[config.mk]
export PLATFORM = ihp-sg13g2
export DESIGN_NAME = pattern_window
export DESIGN_NICKNAME = d
export VERILOG_FILES = /design/src/rtl/pattern_window.sv
export SDC_FILE = /design/constraint.sdc
export NUM_CORES = 1
export LEC_CHECK = 0
export ABC_AREA = 1
export BUFFER_PORTS_ARGS = -buffer_cell sg13g2_buf_4
export CORE_AREA = 22 22 85 88
export DETAILED_ROUTE_END_ITERATION = 10
export DIE_AREA = 0 0 107 110
export GPL_ROUTABILITY_DRIVEN = 0
export SLEW_MARGIN = 5
export SYNTH_ARGS = -nofsm -noshare
export SYNTH_HDL_FRONTEND = slang
export SYNTH_SLANG_ARGS = --single-unit
[constraint.sdc]
create_clock -name clk -period 0.8 [get_ports clk]
set_input_delay 0.04 -clock clk [delete_from_list [all_inputs] [get_ports clk]]
set_output_delay 0.04 -clock clk [all_outputs]
set_load 0.02 [all_outputs]
[src/rtl/pattern_window.sv]
// Receive window: shift register of the most recent PAT_LEN bits plus a fill
// counter; hit_c reports a full-window match including the bit arriving now.
module pattern_window #(
    parameter int unsigned         PAT_LEN = 4,
    parameter logic [PAT_LEN-1:0]  PATTERN = '0
) (
    input  logic clk,
    input  logic rst,
    input  logic din,
    input  logic din_valid,
    output logic hit_c
);

    localparam int unsigned FILL_W = $clog2(PAT_LEN + 1);

    logic [PAT_LEN-1:0] sr;
    logic [PAT_LEN-1:0] sr_nxt;
    logic [FILL_W-1:0]  fill;
    logic [FILL_W-1:0]  fill_nxt;

    // Look-ahead window so decisions see the bit accepted on this edge.
    always_comb begin
        sr_nxt   = PAT_LEN'({sr, din});
        fill_nxt = (fill == FILL_W'(PAT_LEN)) ? fill : fill + FILL_W'(1);
        hit_c    = din_valid && (sr_nxt == PATTERN) && (fill_nxt == FILL_W'(PAT_LEN));
    end

    always_ff @(posedge clk) begin
        if (rst) begin
            sr   <= '0;
            fill <= '0;
        end else if (din_valid) begin
            sr   <= sr_nxt;
            fill <= fill_nxt;
        end
    end

endmodule

==> results.md, run 1 <==
- Status: finished, final reports clean
- Final setup fails: 0
- Clk buf depth: 2
- Slowest cell on crit path: dfrbpq_1
- Reg2Reg Depth: 6
- First-pass GRT wire length: 1.47 mm
- Placed instance area: ~670 sq um
- Syn Std Cell Area: a little under 600 sq um
- Clock sinks: 6
- Worst skew pair latency: 140 ps
- DRT iter0 DRCs: 27
- Period minus WS final: around 750 ps
- Max cap viols: 0
- Tot GR Track Use: roughly 1.2%
- CTS Buf Count: 3
- CP required: about 760 ps
- Root Buffer: buf_2
- Vias: ~260
- Mux cell area share after synthesis: 0%
- CTS tree: done
- DR pass1 iterations: 2
- Hold path depth: 2
- Sequential fraction of the synthesis area: 50.6%
- Post-DR wirelength/cell: 16.6 um
- Most used cell, CP: nor2_1
- R2r setup slk: about 130 ps
- Hpwl dp: 709 um
- H-tree levels: 1
- Crit path cell chain: nor2_1 > nand3_1 > nor2_1 > buf_4
- Slew at the pin closest to its max-slew limit: roughly 120 ps
- Final instance area: 715 sq um
- Crit. End Element: primary output
- Xor and xnor area share after synthesis: 0%
- Slew HR: 95.3%
- Commonest non-fill, non-tap cells in the layout: tiehi (6), a21oi_1 (5), nor2_1 (4), inv_1 (4), buf_4 (4)
- Largest net degree at the start of global routing: 9
- Crit path arrival time: 710 ps
- Metal3 routed WL: about 460 um
- Fin crit share: between 90% and 100%
- Wl on Metal2: a little over 400 um
- Area growth from synthesis to layout: 23.1%
- Pwr Density: approximately 900 nW/um^2
- LEAKAGE: ~210 nW
- # IOs: 5
- Startpoint types: flop
- Die area: 11800 sq um
- N_taps: 0
- Compound-Gate Fraction of Synth Area: around an eighth
- Clock Pin Slew Worst Setup and Hold Paths: roughly 40 ps
- Simple-gate share of the synthesized area: 26.9%
- Final wirelength: around 860 um
- Antenna violations before repair: 0
- Worst Path Max Fanout: 3
- Hold_buf cts: 0
- RSZ-0062 raised after global routing: true
- Commonest non-fill, non-tap cell in the layout: tiehi
- Starting density of the core: between 10 and 15%
- Syn avg cell area: around 15 sq um
- Metal4 wire len: 0 um
- Layout cell share with drive strength beyond 1: between 30 and 40%
- Max-fanout violation count: 0
- DRT antenna net count: 0
- Max VDD drop: 0.00184 V
- Worst Hold Class: input port to flop
- Die Height: 110 um
- I/O Buffers: 4
- Die Width: around 110 um
- Warnings, synthesis: 1
- Antenna cells: 0
- FP Rows: 17
- Vias per std cell: between 4 and 5
- Hold Fails Final Rpt: 0
- Vias in the first global route: between 200 and 300
- F_max: 1320 MHz
- Distinct cells, synth: 13
- Final-layout fill cell count: slightly above 300
- Nets: 58
- Largest family of logic cells by synthesized area: simple AND/OR/NAND/NOR gates
- #FFs+latches synth: 6
- Synth Instances: 38
- Max Clock Skew: 0.0541 ps
- Final core utilization: approximately 18%
- Pins Over Slew Limit: 0
- Top FF cell, synth: dfrbpq_1
- Critical setup path kind: flop to primary output
- Crit path largest cell delay: between 150 and 200 ps
- Global route overflow: 0
- DRC Markers: 0
- Core ar.: a little over 4000 sq um
==> worst max-delay path, delay by kind of cell, from the launching register on <==
family	cells	cell delay (ps)
flops	1	190
simple gates	3	270
buf+inv	1	120
==> per-stage QoR <==
stage | hold WS [ps] | instances | power, mW | setup TNS [ps] | setup slack (ps)
6_report | 25.6 | 52 | 0.631 | 0 | 45.1
5_1_grt | 20.7 | 52 | 0.656 | -5.08 | -5.08
4_1_cts | 24.2 | 51 | 0.633 | 0 | 6.09
3_5_place_dp | 184 | 48 | 0.488 | 0 | 150
3_3_place_gp | 180 | 48 | 0.486 | 0 | 159
2_1_floorplan | 98.7 | 43 | 0.474 | 0 | 220
==> cell families after synthesis <==
kind of cell / count (synthesis)
AOI/OAI and AO/OA: 8
DFF: 6
other: 1
and+or+nand+nor: 17
buffers and inverters: 6
==> synthesized netlist by cell type, types with 2 or more instances <==
cell,count,area (sq um)
dfrbpq_1,6,294
o21ai_1,3,27.2
a21oi_1,5,45.4
inv_1,5,27.2
nor2_1,4,29.0
nand2_1,2,14.5
nor2b_2,2,25.4
nand3_1,2,18.1
nor3_1,3,27.2
nand2_2,3,32.7
==> layout make-up <==
cell class / count / area (sq um) / area share, %
Inverter: 5 / 29.0 / 4.06
Clock buffer: 3 / 27.2 / 3.81
Tie cell: 6 / 43.5 / 6.09
Multi-Input combinational cell: 25 / 236 / 33.0
Sequential cell: 6 / 299 / 41.9
Timing Repair Buffer: 7 / 79.8 / 11.2
==> path summary, 6_finish.rpt <==
kind                               from      end
worst max-delay path              sr[0]    hit_c
worst min-delay path                rst  fill[1]
worst max register to register  fill[0]  fill[2]
worst min register to register    sr[1]    sr[2]
==> registers in the layout, summed over array words and instances (netlist names) <==
name	count
fill	3
sr	3
==> power by group <==
part,total [mW],internal (mW),switching [mW]
logic,0.0517,0.0249,0.0267
registers,0.437,0.428,0.00873
clock network,0.142,0.0736,0.0683
total,0.631,0.527,0.104
==> metal layers <==
metal	part of all wire (%)	track usage (%)	up-vias
Metal3	53	2.48	0
Metal4	0	0	0
Metal2	47	2.37	108
Metal1	-	-	148
Metal5	0	0	-
==> what timing repair did <==
item / CTS / global route
cloned: 0 / 0
gates resized for setup: 2 / 3
setup buffers: 0 / 1
endpoints found under the setup margin: 1 / 1
(Power assumes the default switching activity.)
==> run 2: changes to the inputs <==
- GPL_TIMING_DRIVEN: not set -> 0
==> results.md, run 2 (synthesis results as in run 1) <==
- # IOs: 5
- Crit. End Element: primary output
- CP required: around 760 ps
- Pwr Density: 817 nW/um^2
- N_taps: 0
- DRC Markers: 0
- Slowest cell on crit path: dfrbpq_2
- Worst Path Max Fanout: 3
- Hold_buf cts: 0
- Post-DR wirelength/cell: between 15 and 20 um
- Worst Hold Class: input port to flop
- RSZ-0062 raised after global routing: true
- Final wirelength: 988 um
- Global route overflow: 0
- F_max: 1350 MHz
- Vias in the first global route: 269
- Largest net degree at the start of global routing: 9
- Critical setup path kind: flop to primary output
- DRT antenna net count: 0
- R2r setup slk: ~120 ps
- H-tree levels: 1
- Reg2Reg Depth: 6
- Vias per std cell: 5.02
- Root Buffer: buf_2
- Layout cell share with drive strength beyond 1: between 30% and 40%
- CTS Buf Count: 3
- Pins Over Slew Limit: 0
- Clk buf depth: 2
- Max cap viols: 0
- Final core utilization: around 19%
- DRT iter0 DRCs: 26
- Die Width: about 110 um
- Post-route setup TNS: 0 ps
- Antenna violations before repair: 0
- Area growth from synthesis to layout: 34.1%
- Hold Fails Final Rpt: 0
- DR pass1 iterations: 4
- CP Depth: 5
- First-pass GRT wire length: 1.45 mm
- Commonest non-fill, non-tap cell in the layout: buf_1
- Status: finished, final reports clean
- Delay-heaviest family, CP: flip-flops
- Fin crit share: 92.8%
- Clock Pin Slew Worst Setup and Hold Paths: 40 ps
- Power Total: approximately 640 uW
- Die Height: between 100 and 150 um
- I/O Buffers: 3
- Top flop regs: fill: 3 flops, sr: 3 flops
- Max VDD drop: about 0.0025 V
- FP Rows: 17
- Clock sinks: 6
- Period minus WS final: ~740 ps
- Core ar.: approximately 4000 sq um
- Hold path depth: 2
- CTS tree: done
- Commonest non-fill, non-tap cells in the layout: buf_1 (7), tiehi (6), inv_1 (4), a21oi_1 (4)
- Slew at the pin closest to its max-slew limit: between 150 and 200 ps
- Startpoint types: flop
- Tot GR Track Use: 1.22%
- Crit path cell chain: inv_4 > nor3_2 > a21oi_2 > nor2_2 > buf_8
- Final setup fails: 0
- Slew HR: between 90% and 100%
- Die area: 11800 sq um
- LEAKAGE: 204 nW
- Starting density of the core: 14.4%
- WP buf/inv: 2
- Crit path arrival time: roughly 700 ps
- Max-fanout violation count: 0
- Nets: between 60 and 70
- Worst skew pair latency: about 140 ps
- Vias: between 200 and 300
- Crit path largest cell delay: about 210 ps
- Antenna cells: 0
- Max Clock Skew: approximately 1.9 ps
- Hpwl dp: a little over 700 um
==> run 2: stage by stage <==
step / hold slack [ps] / instances / cell area, sq um / worst slack (ps)
global route: 13.9 / 56 / 778 / -21.2
global placement: 178 / 46 / 660 / 142
floorplan: 98.7 / 43 / 617 / 220
CTS: 25.6 / 50 / 706 / 9.34
finish: 28.5 / 56 / 778 / 57.3
detailed placement: 179 / 47 / 668 / 128
==> run 2: per-layer routing <==
layer | wire [um] | GRT usage, %
Metal5 | 0 | 0
Metal4 | 15 | 0
Metal3 | 425 | 2.10
Metal2 | 547 | 2.86
==> run 2: power breakdown <==
group	internal (mW)	switching, mW
Clock	0.0735	0.0641
Combinational	0.0306	0.0288
Sequential	0.428	0.0106
==> run 2: cell type report <==
| type | instances | area (sq um) |
|---|---|---|
| Fill cell | 303 | 3260 |
| Sequential cell | 6 | 299 |
| Multi-Input combinational cell | 25 | 249 |
| Timing Repair Buffer | 10 | 103 |
| Tie cell | 6 | 43.5 |
| Inverter | 5 | 32.7 |
| Clock buffer | 3 | 27.2 |
| Buffer | 1 | 23.6 |
==> run 2: repair_timing <==
action,in CTS,in global routing
setup buffers,0,6
gates cloned,0,0
endpoints found under the setup margin,1,1
resized for setup,3,7
pin swaps,0,2
==> run 2: worst paths after layout <==
check	start	end
setup reg to reg	fill[0]	fill[2]
setup / recovery	fill[2]	hit_c
hold reg to reg	sr[1]	sr[2]
hold / removal	rst	fill[1]
